[src/rtl/mem_arb_pkg.sv]
// Shared types and default sizing for the memory port arbiter.
package mem_arb_pkg;

    typedef enum logic [1:0] {StIdle, StReq, StWait} arb_state_e;

    typedef enum logic {OWN_IF, OWN_DM} owner_e;

    localparam int unsigned DefAddrW      = 32;
    localparam int unsigned DefDataW      = 32;
    localparam int unsigned DefMaxDstreak = 4;

endpackage

[src/rtl/mem_arb_pick.sv]
// Owner selection between fetch and data requesters, with a data-streak limiter
// so a waiting fetch is not starved by back-to-back data traffic.
module mem_arb_pick
    import mem_arb_pkg::*;
#(
    parameter int unsigned MAX_DSTREAK = DefMaxDstreak
) (
    input  logic   clk,
    input  logic   rst,
    input  logic   if_req,
    input  logic   dm_req,
    input  logic   if_gnt,
    input  logic   dm_gnt,
    output owner_e owner
);

    localparam int unsigned CntW = $clog2(MAX_DSTREAK + 2);
    localparam logic [CntW-1:0] StreakMax = CntW'(MAX_DSTREAK);

    logic [CntW-1:0] streak_q, streak_d;

    assign owner = (dm_req && !(if_req && (streak_q == StreakMax))) ? OWN_DM : OWN_IF;

    always_comb begin
        streak_d = streak_q;
        if (if_gnt) begin
            streak_d = '0;
        end else if (dm_gnt) begin
            // Only count data grants that actually made a fetch wait.
            if (!if_req) begin
                streak_d = '0;
            end else if (streak_q != StreakMax) begin
                streak_d = streak_q + 1'b1;
            end
        end
    end

    always_ff @(posedge clk or negedge rst) begin
        if (!rst) begin
            streak_q <= '0;
        end else begin
            streak_q <= streak_d;
        end
    end

endmodule

[src/rtl/mem_port_arbiter.sv]
// Shares one memory port between instruction fetch and data accesses, one
// transaction in flight, request fields registered onto the memory side.
module mem_port_arbiter
    import mem_arb_pkg::*;
#(
    parameter int unsigned ADDR_W      = DefAddrW,
    parameter int unsigned DATA_W      = DefDataW,
    parameter int unsigned MAX_DSTREAK = DefMaxDstreak
) (
    input  logic                clk,
    input  logic                rst,

    input  logic                if_req,
    input  logic [ADDR_W-1:0]   if_addr,
    input  logic                if_flush,
    output logic                if_gnt,
    output logic                if_rvalid,
    output logic [DATA_W-1:0]   if_rdata,

    input  logic                dm_req,
    input  logic                dm_we,
    input  logic [DATA_W/8-1:0] dm_be,
    input  logic [ADDR_W-1:0]   dm_addr,
    input  logic [DATA_W-1:0]   dm_wdata,
    output logic                dm_gnt,
    output logic                dm_rvalid,
    output logic [DATA_W-1:0]   dm_rdata,

    output logic                mem_req,
    output logic                mem_we,
    output logic [DATA_W/8-1:0] mem_be,
    output logic [ADDR_W-1:0]   mem_addr,
    output logic [DATA_W-1:0]   mem_wdata,
    input  logic                mem_gnt,
    input  logic                mem_rvalid,
    input  logic [DATA_W-1:0]   mem_rdata
);

    arb_state_e          state_q, state_d;
    owner_e              owner_q, owner_d;
    owner_e              pick_owner;
    logic                drop_q, drop_d;
    logic                mem_req_q, mem_req_d;
    logic                mem_we_q, mem_we_d;
    logic [DATA_W/8-1:0] mem_be_q, mem_be_d;
    logic [ADDR_W-1:0]   mem_addr_q, mem_addr_d;
    logic [DATA_W-1:0]   mem_wdata_q, mem_wdata_d;
    logic                accept, respond;

    mem_arb_pick #(
        .MAX_DSTREAK (MAX_DSTREAK)
    ) u_pick (
        .clk    (clk),
        .rst    (rst),
        .if_req (if_req),
        .dm_req (dm_req),
        .if_gnt (if_gnt),
        .dm_gnt (dm_gnt),
        .owner  (pick_owner)
    );

    assign accept  = (state_q == StReq) && mem_gnt;
    assign respond = (state_q == StWait) && mem_rvalid;

    assign if_gnt    = accept && (owner_q == OWN_IF);
    assign dm_gnt    = accept && (owner_q == OWN_DM);
    // A flush landing in the response cycle itself also discards the data.
    assign if_rvalid = respond && (owner_q == OWN_IF) && !drop_q && !if_flush;
    assign dm_rvalid = respond && (owner_q == OWN_DM);
    assign if_rdata  = if_rvalid ? mem_rdata : '0;
    assign dm_rdata  = dm_rvalid ? mem_rdata : '0;

    assign mem_req   = mem_req_q;
    assign mem_we    = mem_we_q;
    assign mem_be    = mem_be_q;
    assign mem_addr  = mem_addr_q;
    assign mem_wdata = mem_wdata_q;

    always_comb begin
        state_d     = state_q;
        owner_d     = owner_q;
        drop_d      = drop_q;
        mem_req_d   = mem_req_q;
        mem_we_d    = mem_we_q;
        mem_be_d    = mem_be_q;
        mem_addr_d  = mem_addr_q;
        mem_wdata_d = mem_wdata_q;

        if ((state_q != StIdle) && (owner_q == OWN_IF) && if_flush) begin
            drop_d = 1'b1;
        end

        unique case (state_q)
            StIdle: begin
                drop_d = 1'b0;
                if (if_req || dm_req) begin
                    state_d   = StReq;
                    owner_d   = pick_owner;
                    mem_req_d = 1'b1;
                    if (pick_owner == OWN_DM) begin
                        mem_we_d    = dm_we;
                        mem_be_d    = dm_be;
                        mem_addr_d  = dm_addr;
                        mem_wdata_d = dm_wdata;
                    end else begin
                        mem_we_d    = 1'b0;
                        mem_be_d    = '1;
                        mem_addr_d  = if_addr;
                        mem_wdata_d = '0;
                    end
                end
            end
            StReq: begin
                if (mem_gnt) begin
                    state_d   = StWait;
                    mem_req_d = 1'b0;
                end
            end
            StWait: begin
                if (mem_rvalid) begin
                    state_d = StIdle;
                    drop_d  = 1'b0;
                end
            end
            default: state_d = StIdle;
        endcase
    end

    always_ff @(posedge clk or negedge rst) begin
        if (!rst) begin
            state_q     <= StIdle;
            owner_q     <= OWN_IF;
            drop_q      <= 1'b0;
            mem_req_q   <= 1'b0;
            mem_we_q    <= 1'b0;
            mem_be_q    <= '0;
            mem_addr_q  <= '0;
            mem_wdata_q <= '0;
        end else begin
            state_q     <= state_d;
            owner_q     <= owner_d;
            drop_q      <= drop_d;
            mem_req_q   <= mem_req_d;
            mem_we_q    <= mem_we_d;
            mem_be_q    <= mem_be_d;
            mem_addr_q  <= mem_addr_d;
            mem_wdata_q <= mem_wdata_d;
        end
    end

endmodule

[config.mk]
export PLATFORM = ihp-sg13g2
export DESIGN_NAME = mem_port_arbiter
export DESIGN_NICKNAME = d
export VERILOG_FILES = /design/src/rtl/mem_arb_pkg.sv /design/src/rtl/mem_arb_pick.sv /design/src/rtl/mem_port_arbiter.sv
export SDC_FILE = /design/constraint.sdc
export NUM_CORES = 1
export LEC_CHECK = 0
export BUFFER_PORTS_ARGS = -buffer_cell sg13g2_buf_2
export CAP_MARGIN = 20
export CORE_ASPECT_RATIO = 2
export CORE_MARGIN = 22
export CORE_UTILIZATION = 45
export CTS_BUF_LIST = sg13g2_buf_8
export CTS_CLUSTER_SIZE = 6
export DETAILED_ROUTE_END_ITERATION = 10
export PLACE_DENSITY = 0.88
export SLEW_MARGIN = 20
export SYNTH_ARGS = -nofsm -noshare
export SYNTH_HDL_FRONTEND = slang
export SYNTH_SLANG_ARGS = --single-unit
export TNS_END_PERCENT = 30
[constraint.sdc]
create_clock -name clk -period 1.2 [get_ports clk]
set_input_delay 0.06 -clock clk [delete_from_list [all_inputs] [get_ports clk]]
set_output_delay 0.06 -clock clk [all_outputs]
set_load 0.03 [all_outputs]
==> out/qor.csv, run 1 <==
stage,metric,value,unit
status,status,"finished, violations left",
status,violations,"max-fanout violations, negative setup slack",
worst_setup_path,end_kind,output port,
clocking,clkTransAtPathRegs,30,ps
place,port_buffers,277,
route,routed_wl,26.7,mm
clocking,cts.sinks,77,
grt,grtUsageTotal,11.3,%
route,drc,0,
route,drt_first_pass_iters,4,
cells_and_area,fin_util,75.4,%
timing,min_period,1260,ps
worst_setup_path,critPathMaxFanout,8,
clocking,numCtsBuffers,17,
timing,fmax,796,MHz
worst_setup_path,start_kind,register,
cells_and_area,final_common_cell,buf_2,
timing,finalSetupViolations,42,
place,hpwl,19.0,mm
grt,grt_overflow_total,0,
floorplan,design.die.area,29100,µm²
cells_and_area,layout-drive-gt1-share,48.4,%
worst_setup_path,crit_type,reg2out,
logic_synthesis,synth_top_area_cell,dfrbpq_1,
power,p_per_area,1010,nW/µm²
grt,busiest_layer,Metal2,
grt,antenna_found_initial,0,
floorplan,num_rows,46,
logic_synthesis,syn_inst,377,
route,first_iter_violations,415,
clocking,cts_tree,done,
floorplan,fp.dieW,132,µm
cells_and_area,syn2layout_area_growth,64.6,%
cells_and_area,nets,871,
power,cellLeakagePower,385,nW
logic_synthesis,synth.net_count,517,
timing,relSlewSlack,91.6,%
logic_synthesis,yosys-top-cells-area,"dfrbpq_1, mux2_1, and2_1",
timing,final.setup.worst_slack,-55.7,ps
min_path,holdCritPathClass,in2reg,
logic_synthesis,yosysWarnings,1,
cells_and_area,nFillCells,565,
flow_run,drv_cap,0,
grt,grt_use_metal3,14.9,%
floorplan,pin_count,278,
power,ir_worst_vdd,0.00994,V
floorplan,n_tap_cell,0,
logic_synthesis,synth_area,6990,µm²
worst_setup_path,critPathMaxStageDelay,190,ps
route,ant_nets,0,
clocking,cts_root_buffer,buf_8,
logic_synthesis,yosysSeqAreaShare,53.9,%
cells_and_area,layout_common_cells,"buf_2, buf_8, dfrbpq_1",
floorplan,core_area,15300,µm²
timing,finalMaxSlewViolations,0,
power,power,11.6,mW
clocking,clockBufferDepth,2,
worst_setup_path,crit_arrival,1200,ps
grt,grt_max_degree,17,
timing,clock_skew,4.86,ps
grt,grt_pass1_vias,3973,
grt,gr-usage-metal4,0.113,%
worst_setup_path,crit_family,buffers and inverters,
worst_setup_path,worst_path_max_delay_cell,dfrbpq_2,
timing,post-route-period-util,105,%
floorplan,die-height,220,µm
route,wl_per_cell,36.5,µm
route,via_per_inst,5.78,
timing,rsz0062_at_grt,yes,
grt,grt_pass1_wl,34.4,mm
floorplan,start_util,45.8,%
route,vias,4233,
logic_synthesis,ys_ff_latch,77,
logic_synthesis,syn_avg_cell_area,18.5,µm²
worst_setup_path,path_buf_inv,5,
place,place_congestion,0.676,
logic_synthesis,yosys.area.top_type_share,53.9,%
timing,drv_fanout,1,
worst_setup_path,crit_chain,"inv_2, nand3_1, buf_1, nor4_2, buf_8, buf_16, and2_1, buf_8",
grt,use_metal2,32.3,%
cells_and_area,diodes,0,
worst_setup_path,crit_top_cell,buf_8,
timing,worst_slew_pin_slew,210,ps
worst_setup_path,critPathRequiredTime,1140,ps
logic_synthesis,synth_cell_type_count,21,
timing,hold_viol,0,
clocking,clk_latency,220,ps
clocking,h-tree-depth,4,
cell type report:
class	count	area, µm²	area share (%)
repair buffers	358	4380	38.0
flip-flops and latches	77	3780	32.8
multi-input cells	233	2700	23.5
clock buffers	17	401	3.48
inverters	44	241	2.10
clock inverters	3	16.3	0.142
power breakdown:
group          switching, mW  internal, mW  total, mW
sequential             0.429          5.07       5.50
clock                  0.665          1.04       1.70
combinational           2.55          1.86       4.41
total                   3.64          7.97       11.6
state kept, by name, indices dropped and copies added, names as in the netlist:
signal / cells
mem_wdata: 32
mem_req: 1
owner_q: 1
drop_q: 1
mem_we: 1
mem_be: 4
u_pick.streak_q: 3
state_q: 2
mem_addr: 32
worst register-to-register path, stage by stage, from the launching register on:
cell	delay [ps]
dfrbpq_1	210
nand2b_1	120
o21ai_1	150
buf_8	130
buf_1	140
mux2_1	190
mux2_1	120
routing by layer:
metal,vias up,wire length (µm)
Metal5,-,0
Metal4,0,1750
Metal3,227,10100
Metal2,2014,14800
Metal1,1992,-
kinds of logic after synthesis:
logic type	Yosys count	synth area share (%)
AOI/OAI and AO/OA	49	6.56
buffers and inverters	67	8.17
DFF	77	53.9
muxes	64	16.6
and+or+nand+nor	120	14.7
synthesized netlist by cell type:
| cell type | instances |
|---|---|
| dfrbpq_1 | 77 |
| nor2_1 | 4 |
| a21oi_1 | 4 |
| buf_4 | 2 |
| a21o_1 | 2 |
| mux2_1 | 64 |
| nand3_1 | 1 |
| o21ai_1 | 39 |
| buf_8 | 9 |
| nor4_2 | 1 |
| inv_1 | 43 |
| buf_2 | 1 |
| nand3b_1 | 1 |
| nand2b_1 | 4 |
| and2_1 | 64 |
| inv_2 | 1 |
| a22oi_1 | 4 |
| nor3_1 | 4 |
| buf_1 | 11 |
| or3_1 | 1 |
| nand2_1 | 40 |
worst paths after layout:
path	startpoint	endpoint	slack (ps)	cells past startpoint
hold / removal	dm_be[3]	mem_be[3]$_DFFE_PN0P_	10	3
min in group asynchronous	rst	mem_wdata[27]$_DFFE_PN0P_	80	1
max in group asynchronous	rst	mem_addr[8]$_DFFE_PN0P_	550	5
setup reg to reg	u_pick.streak_q[1]$_DFFE_PN0P_	mem_addr[12]$_DFFE_PN0P_	50	6
setup / recovery	state_q[0]$_DFFE_PN0P_	if_rdata[6]	-60	8
hold reg to reg	mem_we$_DFFE_PN0P_	mem_we$_DFFE_PN0P_	280	2
stage by stage:
step	worst slack [ps]	hold slack (ps)	TNS (ps)	area, µm²	cells
2_1_floorplan	171	141	0	6990	377
3_3_place_gp	84.3	217	0	9630	686
3_5_place_dp	27.2	228	0	9640	687
4_1_cts	-21.1	0.500	-313	11000	728
5_1_grt	-99.9	3.82	-4560	11500	732
6_report	-55.7	12.0	-1010	11500	732
what timing repair did:
action                                  4_1_cts  5_1_grt
pin swaps                                    32       16
setup buffers                                 5        4
gates resized for setup                      97       77
hold endpoints to repair                     16        0
endpoints found under the setup margin       61      112
hold buffers                                 16        0
(Power assumes the default switching activity.)
==> inputs of run 2 (changes only) <==
--- a/config.mk
+++ b/config.mk
@@ -7,15 +7,16 @@
 export LEC_CHECK = 0
 export BUFFER_PORTS_ARGS = -buffer_cell sg13g2_buf_2
 export CAP_MARGIN = 20
-export CORE_ASPECT_RATIO = 2
 export CORE_MARGIN = 22
-export CORE_UTILIZATION = 45
+export CORE_UTILIZATION = 46
 export CTS_BUF_LIST = sg13g2_buf_8
 export CTS_CLUSTER_SIZE = 6
 export DETAILED_ROUTE_END_ITERATION = 10
-export PLACE_DENSITY = 0.88
+export HOLD_SLACK_MARGIN = 0.1
+export PLACE_DENSITY = 0.89
 export SLEW_MARGIN = 20
 export SYNTH_ARGS = -nofsm -noshare
 export SYNTH_HDL_FRONTEND = slang
+export SYNTH_HIERARCHICAL = 1
 export SYNTH_SLANG_ARGS = --single-unit
 export TNS_END_PERCENT = 30
==> run 2 against run 1 <==
Compared with the run above: the flow still finishes with violations (max-fanout violations, negative setup slack); setup slack gained 8.6 ps; synthesized cell count shrank 10%; register-to-register slack hardly changed; final area grew 2.1%; largest power group unchanged; cell count shrank 0.41%; core utilization increased by 3.1 points; clock power barely moved; die area down 2.8%.
==> out/qor.csv, run 2 <==
stage,metric,value,unit
grt,grt_overflow_total,0,
cells_and_area,finalInstanceArea,11800,µm²
floorplan,n_tap_cell,0,
worst_setup_path,end_kind,output port,
timing,min_period,1250,ps
clocking,numCtsBuffers,17,
worst_setup_path,r2r_end,mem_wdata[28]$_DFFE_PN0P_,
route,ant_nets,0,
clocking,clkTransAtPathRegs,30,ps
worst_setup_path,reg2reg_from,u_pick/streak_q[0]$_DFFE_PN0P_,
grt,grtUsageTotal,10.7,%
route,wl_per_cell,33.9,µm
worst_setup_path,start_kind,register,
grt,grt_pass1_wl,32.9,mm
status,violations,"max-fanout violations, negative setup slack",
route,dr_wl_metal4,976,µm
cells_and_area,diodes,0,
route,drt_first_pass_iters,4,
floorplan,die-height,168,µm
timing,finalMaxSlewViolations,0,
floorplan,pin_count,278,
cells_and_area,fin_util,78.5,%
logic_synthesis,yosys.area.top_type_share,53.1,%
logic_synthesis,syn_inst,339,
clocking,cts_root_buffer,buf_8,
route,via_per_inst,5.43,
grt,antenna_found_initial,0,
logic_synthesis,yosys.cell_count.top_type,mux2_1,
clocking,h-tree-depth,4,
status,status,"finished, violations left",
timing,post-route-period-util,104,%
logic_synthesis,synth_common_cells,"mux2_1, and2_1, dfrbpq_1",
timing,holdWs,111,ps
cells_and_area,layout-drive-gt1-share,47.3,%
cells_and_area,nets,868,
cells_and_area,final_cells,729,
logic_synthesis,syn_avg_cell_area,20.9,µm²
place,dp_cells,648,
clocking,clockBufferDepth,2,
floorplan,fp.dieW,168,µm
worst_setup_path,critPathMaxFanout,5,
cells_and_area,syn2layout_area_growth,65.5,%
timing,worst_slew_pin_slew,216,ps
floorplan,num_rows,32,
power,p_per_area,1030,nW/µm²
worst_setup_path,crit_end,dm_rdata[4],
worst_setup_path,critPathRequiredTime,1140,ps
worst_setup_path,r2r_slack,40,ps
route,dr_wl_metal3,10.3,mm
floorplan,design.die.area,28300,µm²
logic_synthesis,ys_ff_latch,77,
route,drt-metal2-wl,13.5,mm
logic_synthesis,synth_ff_type,dfrbpq_1,
power,power,12.1,mW
min_path,holdCritPathClass,in2reg,
floorplan,start_util,47.4,%
place,placed_area,9850,µm²
worst_setup_path,crit_start,state_q[0]$_DFFE_PN0P_,
timing,drv_fanout,1,
route,first_iter_violations,198,
logic_synthesis,yosys-top-cells-area,"dfrbpq_1, mux2_1, and2_1",
timing,relSlewSlack,91.4,%
grt,grt_max_degree,17,
timing,rsz0062_at_grt,yes,
min_path,min_from,dm_wdata[16],
logic_synthesis,synth_top_area_cell,dfrbpq_1,
grt,grt_pass1_vias,3954,
logic_synthesis,yosysWarnings,4,
worst_setup_path,crit_type,reg2out,
power,cellLeakagePower,342,nW
route,vias,3956,
clocking,cts.sinks,77,
logic_synthesis,synth_area,7100,µm²
timing,hold_viol,0,
worst_setup_path,rr_worst_depth,7,
place,port_buffers,277,
cells_and_area,final_common_cell,buf_2,
place,hpwl,18.3,mm
timing,fmax,802,MHz
place,place_congestion,0.660,
place,place_ws,-2.13,ps
floorplan,core_area,15000,µm²
power,ir_worst_vdd,0.0133,V
clocking,clk_latency,230,ps
logic_synthesis,synth_cell_type_count,22,
cells_and_area,layout_common_cells,"buf_2, mux2_1, and2_1",
clocking,cts_tree,done,
flow_run,drv_cap,0,
logic_synthesis,synth.net_count,479,
route,drc,0,
timing,fin_tns_setup,-501,ps
timing,final.setup.worst_slack,-47.2,ps
timing,clock_skew,8.20,ps
logic_synthesis,yosysSeqAreaShare,53.1,%
worst_setup_path,crit_arrival,1190,ps
timing,finalSetupViolations,34,
route,routed_wl,24.7,mm
[run 2: cell types whose count changed after synthesis, sizes merged, moves of 3 or more]
cell   before  now
and2       64  100
inv        44    4
mux2       64  102
nand2      40    3
nor2b       0    3
o21ai      39    1
[run 2: cells by family after synthesis]
| group | count (synthesis) | synth area share [%] |
|---|---|---|
| buf+inv | 26 | 3.37 |
| compound gates | 9 | 1.25 |
| mux | 102 | 26.1 |
| simple gates | 125 | 16.2 |
| flops | 77 | 53.1 |
[run 2: timing repair]
item	4_1_cts	5_1_grt
gates cloned	0	0
setup buffers	8	2
setup endpoints to repair	53	77
pin swaps	20	11
endpoints found under the hold margin	41	10
hold buffers	38	13
gates resized for setup	74	26
[run 2: routing by layer]
| metal | track usage (%) | vias to the layer above | part of all wire, % |
|---|---|---|---|
| Metal5 | 0 | - | 0 |
| Metal4 | 0.176 | 0 | 3.9 |
| Metal3 | 16.0 | 140 | 42 |
| Metal2 | 28.3 | 1831 | 54 |
| Metal1 | - | 1985 | - |
[run 2: layout make-up]
type                            instances  area, µm²
Clock buffer                           17        401
Clock inverter                          3       16.3
Inverter                                4       21.8
Fill cell                             539       3220
Timing Repair Buffer                  392       4430
Sequential cell                        77       3780
Multi-Input combinational cell        236       3110
[run 2: report_power, final]
group | switching, mW | internal (mW)
registers | 0.446 | 5.16
logic | 2.50 | 2.30
clock network | 0.654 | 1.04
[run 2: critical path: stages (launching register included)]
cell	delay, ps
dfrbpq_2	180
nand3b_1	150
nor2_1	110
buf_2	120
buf_1	140
and2_1	130
buf_2	130
[run 2: worst min path at each step]
stage / to / depth (start not counted) / slack, ps
6_report: mem_wdata[16]$_DFFE_PN0P_ / 3 / 110
5_1_grt: mem_addr[27]$_DFFE_PN0P_ / 3 / 100
4_1_cts: mem_wdata[3]$_DFFE_PN0P_ / 3 / 100
3_5_place_dp: state_q[0]$_DFFE_PN0P_ / 3 / 290
3_3_place_gp: drop_q$_DFF_PN0_ / 3 / 280
2_1_floorplan: drop_q$_DFF_PN0_ / 0 / 160
==> inputs of run 3 (changes only) <==
--- a/config.mk
+++ b/config.mk
@@ -8,12 +8,12 @@
 export BUFFER_PORTS_ARGS = -buffer_cell sg13g2_buf_2
 export CAP_MARGIN = 20
 export CORE_MARGIN = 22
-export CORE_UTILIZATION = 46
+export CORE_UTILIZATION = 49
 export CTS_BUF_LIST = sg13g2_buf_8
 export CTS_CLUSTER_SIZE = 6
 export DETAILED_ROUTE_END_ITERATION = 10
 export HOLD_SLACK_MARGIN = 0.1
-export PLACE_DENSITY = 0.89
+export PLACE_DENSITY = 0.94
 export SLEW_MARGIN = 20
 export SYNTH_ARGS = -nofsm -noshare
 export SYNTH_HDL_FRONTEND = slang
==> constraint.sdc (replaced) <==
create_clock -name clk -period 1.57 [get_ports clk]
set_input_delay 0.0785 -clock clk [delete_from_list [all_inputs] [get_ports clk]]
set_output_delay 0.0785 -clock clk [all_outputs]
set_load 0.03 [all_outputs]
==> run 3 against run 2 <==
Compared with the run above: the run ends with max-fanout violations unresolved; power shrank 25%; combinational power shrank 28%; clock skew shrank 3.8 ps; sequential cell count is the same; count of clock-buffer cells in the layout is the same; critical endpoint is now dm_rdata[29]; sequential share of layout area grew 4.2 points; final area shrank 12%.
==> out/qor.csv, run 3 (synthesis gave the netlist of run 2 again) <==
stage,metric,value,unit
timing,clock_skew,4.41,ps
worst_setup_path,critPathMaxStageDelay,350,ps
place,hpwl,18.3,mm
clocking,clkTransAtPathRegs,30,ps
cells_and_area,syn2layout_area_growth,46.2,%
floorplan,num_rows,31,
clocking,numCtsBuffers,17,
flow_run,drv_cap,0,
cells_and_area,diodes,0,
grt,grt_pass1_wl,29.6,mm
place,place_ws,290,ps
clocking,cts_tree,done,
route,via_per_inst,5.33,
cells_and_area,nets,813,
floorplan,design.die.area,27000,µm²
route,dr_wl_metal3,9.56,mm
status,violations,max-fanout violations,
power,power,9.06,mW
grt,grt_max_degree,17,
power,switching_share,29.6,%
timing,rsz0062_at_grt,no,
floorplan,n_tap_cell,0,
route,first_iter_violations,137,
timing,fin_tns_setup,0,ps
power,pwr-share-comb,38.2,%
route,drt_first_pass_iters,4,
worst_setup_path,end_kind,output port,
place,placed_area,9810,µm²
min_path,holdPathStages,3,
timing,post-route-period-util,93.8,%
worst_setup_path,crit_top_cell,buf_2,
clocking,clockBufferDepth,2,
floorplan,die-height,164,µm
power,cellLeakagePower,323,nW
place,port_buffers,277,
timing,drv_fanout,1,
timing,finalMaxSlewViolations,0,
worst_setup_path,rr_worst_depth,6,
route,wl_per_cell,31.5,µm
status,status,"finished, violations left",
clocking,cts_setup_buffers,0,
cells_and_area,layout-drive-gt1-share,45.4,%
cells_and_area,final_cells,674,
worst_setup_path,reg2reg_from,u_pick/streak_q[1]$_DFFE_PN0P_,
worst_setup_path,crit_type,in2out,
floorplan,fp.dieW,164,µm
worst_setup_path,r2r_slack,270,ps
timing,relSlewSlack,90.6,%
worst_setup_path,critPathMaxFanout,8,
floorplan,core_area,14100,µm²
floorplan,pin_count,278,
power,seqPwrFrac,47.5,%
timing,hold_viol,0,
worst_setup_path,crit_arrival,1390,ps
power,ir_worst_vdd,0.0151,V
place,dp_cells,645,
min_path,min_from,dm_be[0],
timing,min_period,1470,ps
route,ant_nets,0,
timing,worst_slew_pin_slew,235,ps
worst_setup_path,worst_path_max_delay_cell,dlygate4sd3_1,
grt,grt_pass1_vias,3835,
clocking,cts_root_buffer,buf_8,
cells_and_area,fin_util,73.8,%
clocking,cts.sinks,77,
timing,fmax,679,MHz
grt,grtUsageTotal,10.2,%
place,place_congestion,0.631,
power,clkPwrFrac,14.3,%
worst_setup_path,critPathRequiredTime,1490,ps
clocking,h-tree-depth,4,
worst_setup_path,start_kind,input pin,
route,drc,0,
route,vias,3590,
route,routed_wl,21.3,mm
min_path,hold_end,mem_be[0]$_DFFE_PN0P_,
grt,antenna_found_initial,0,
worst_setup_path,crit_chain,"dlygate4sd3_1, buf_2, nand3b_1, nor2_1, buf_1, buf_2, and2_1, buf_2",
power,p_int,6.38,mW
timing,final.setup.worst_slack,98.0,ps
worst_setup_path,r2r_end,mem_addr[31]$_DFFE_PN0P_,
cells_and_area,layout_common_cells,"buf_2, mux2_1, and2_1",
clocking,clk_latency,220,ps
power,p_per_area,872,nW/µm²
route,dr_wl_metal4,360,µm
cells_and_area,finalInstanceArea,10400,µm²
timing,finalSetupViolations,0,
power,p_sw,2.68,mW
floorplan,start_util,50.5,%
min_path,holdCritPathClass,in2reg,
cells_and_area,final_common_cell,buf_2,
timing,holdWs,114,ps
route,drt-metal2-wl,11.3,mm
grt,grt_overflow_total,0,
## run 3: worst max-delay path, delay by kind of cell
family | cells | cell delay [ps]
and+or+nand+nor | 3 | 430
buffers and inverters | 5 | 880
## run 3: worst max path at each step
stage                                         startpoint                  endpoint  slack, ps  cells past startpoint
after global routing                          mem_rvalid              dm_rdata[29]         10                      8
after floorplan           u_pick/streak_q[1]$_DFFE_PN0P_   mem_addr[0]$_DFFE_PN0P_        450                      6
after CTS                                     mem_rvalid              if_rdata[13]        100                      8
after global placement    u_pick/streak_q[1]$_DFFE_PN0P_  mem_addr[17]$_DFFE_PN0P_        350                      6
final                                         mem_rvalid              dm_rdata[29]        100                      8
after detailed placement  u_pick/streak_q[1]$_DFFE_PN0P_  mem_addr[31]$_DFFE_PN0P_        290                      6
## run 3: power groups by stage
stage	clock network, mW	logic, mW	registers (mW)
4_1_cts	1.31	3.48	4.31
3_3_place_gp	0	3.35	4.29
2_1_floorplan	0	1.44	5.00
5_1_grt	1.39	3.66	4.38
6_report	1.30	3.46	4.30
3_5_place_dp	0	3.45	4.32
## run 3: per-layer routing
metal / vias up / global-route usage, % / part of all wire, %
Metal4: 0 / 0.223 / 1.7
Metal2: 1649 / 26.1 / 53
Metal3: 66 / 15.8 / 45
Metal1: 1875 / - / -
Metal5: - / 0 / 0
## run 3: cell type report
| class | instances | area [µm²] |
|---|---|---|
| clock buffers | 17 | 401 |
| flip-flops and latches | 77 | 3770 |
| repair buffers | 337 | 3080 |
| clock inverters | 3 | 16.3 |
| multi-input cells | 236 | 3090 |
| fillers | 604 | 3680 |
| inverters | 4 | 21.8 |
## run 3: timing repair
item / CTS / global route
setup endpoints to repair: 0 / 5
gates resized for setup: 0 / 2
hold buffers: 7 / 2
hold endpoints to repair: 5 / 2
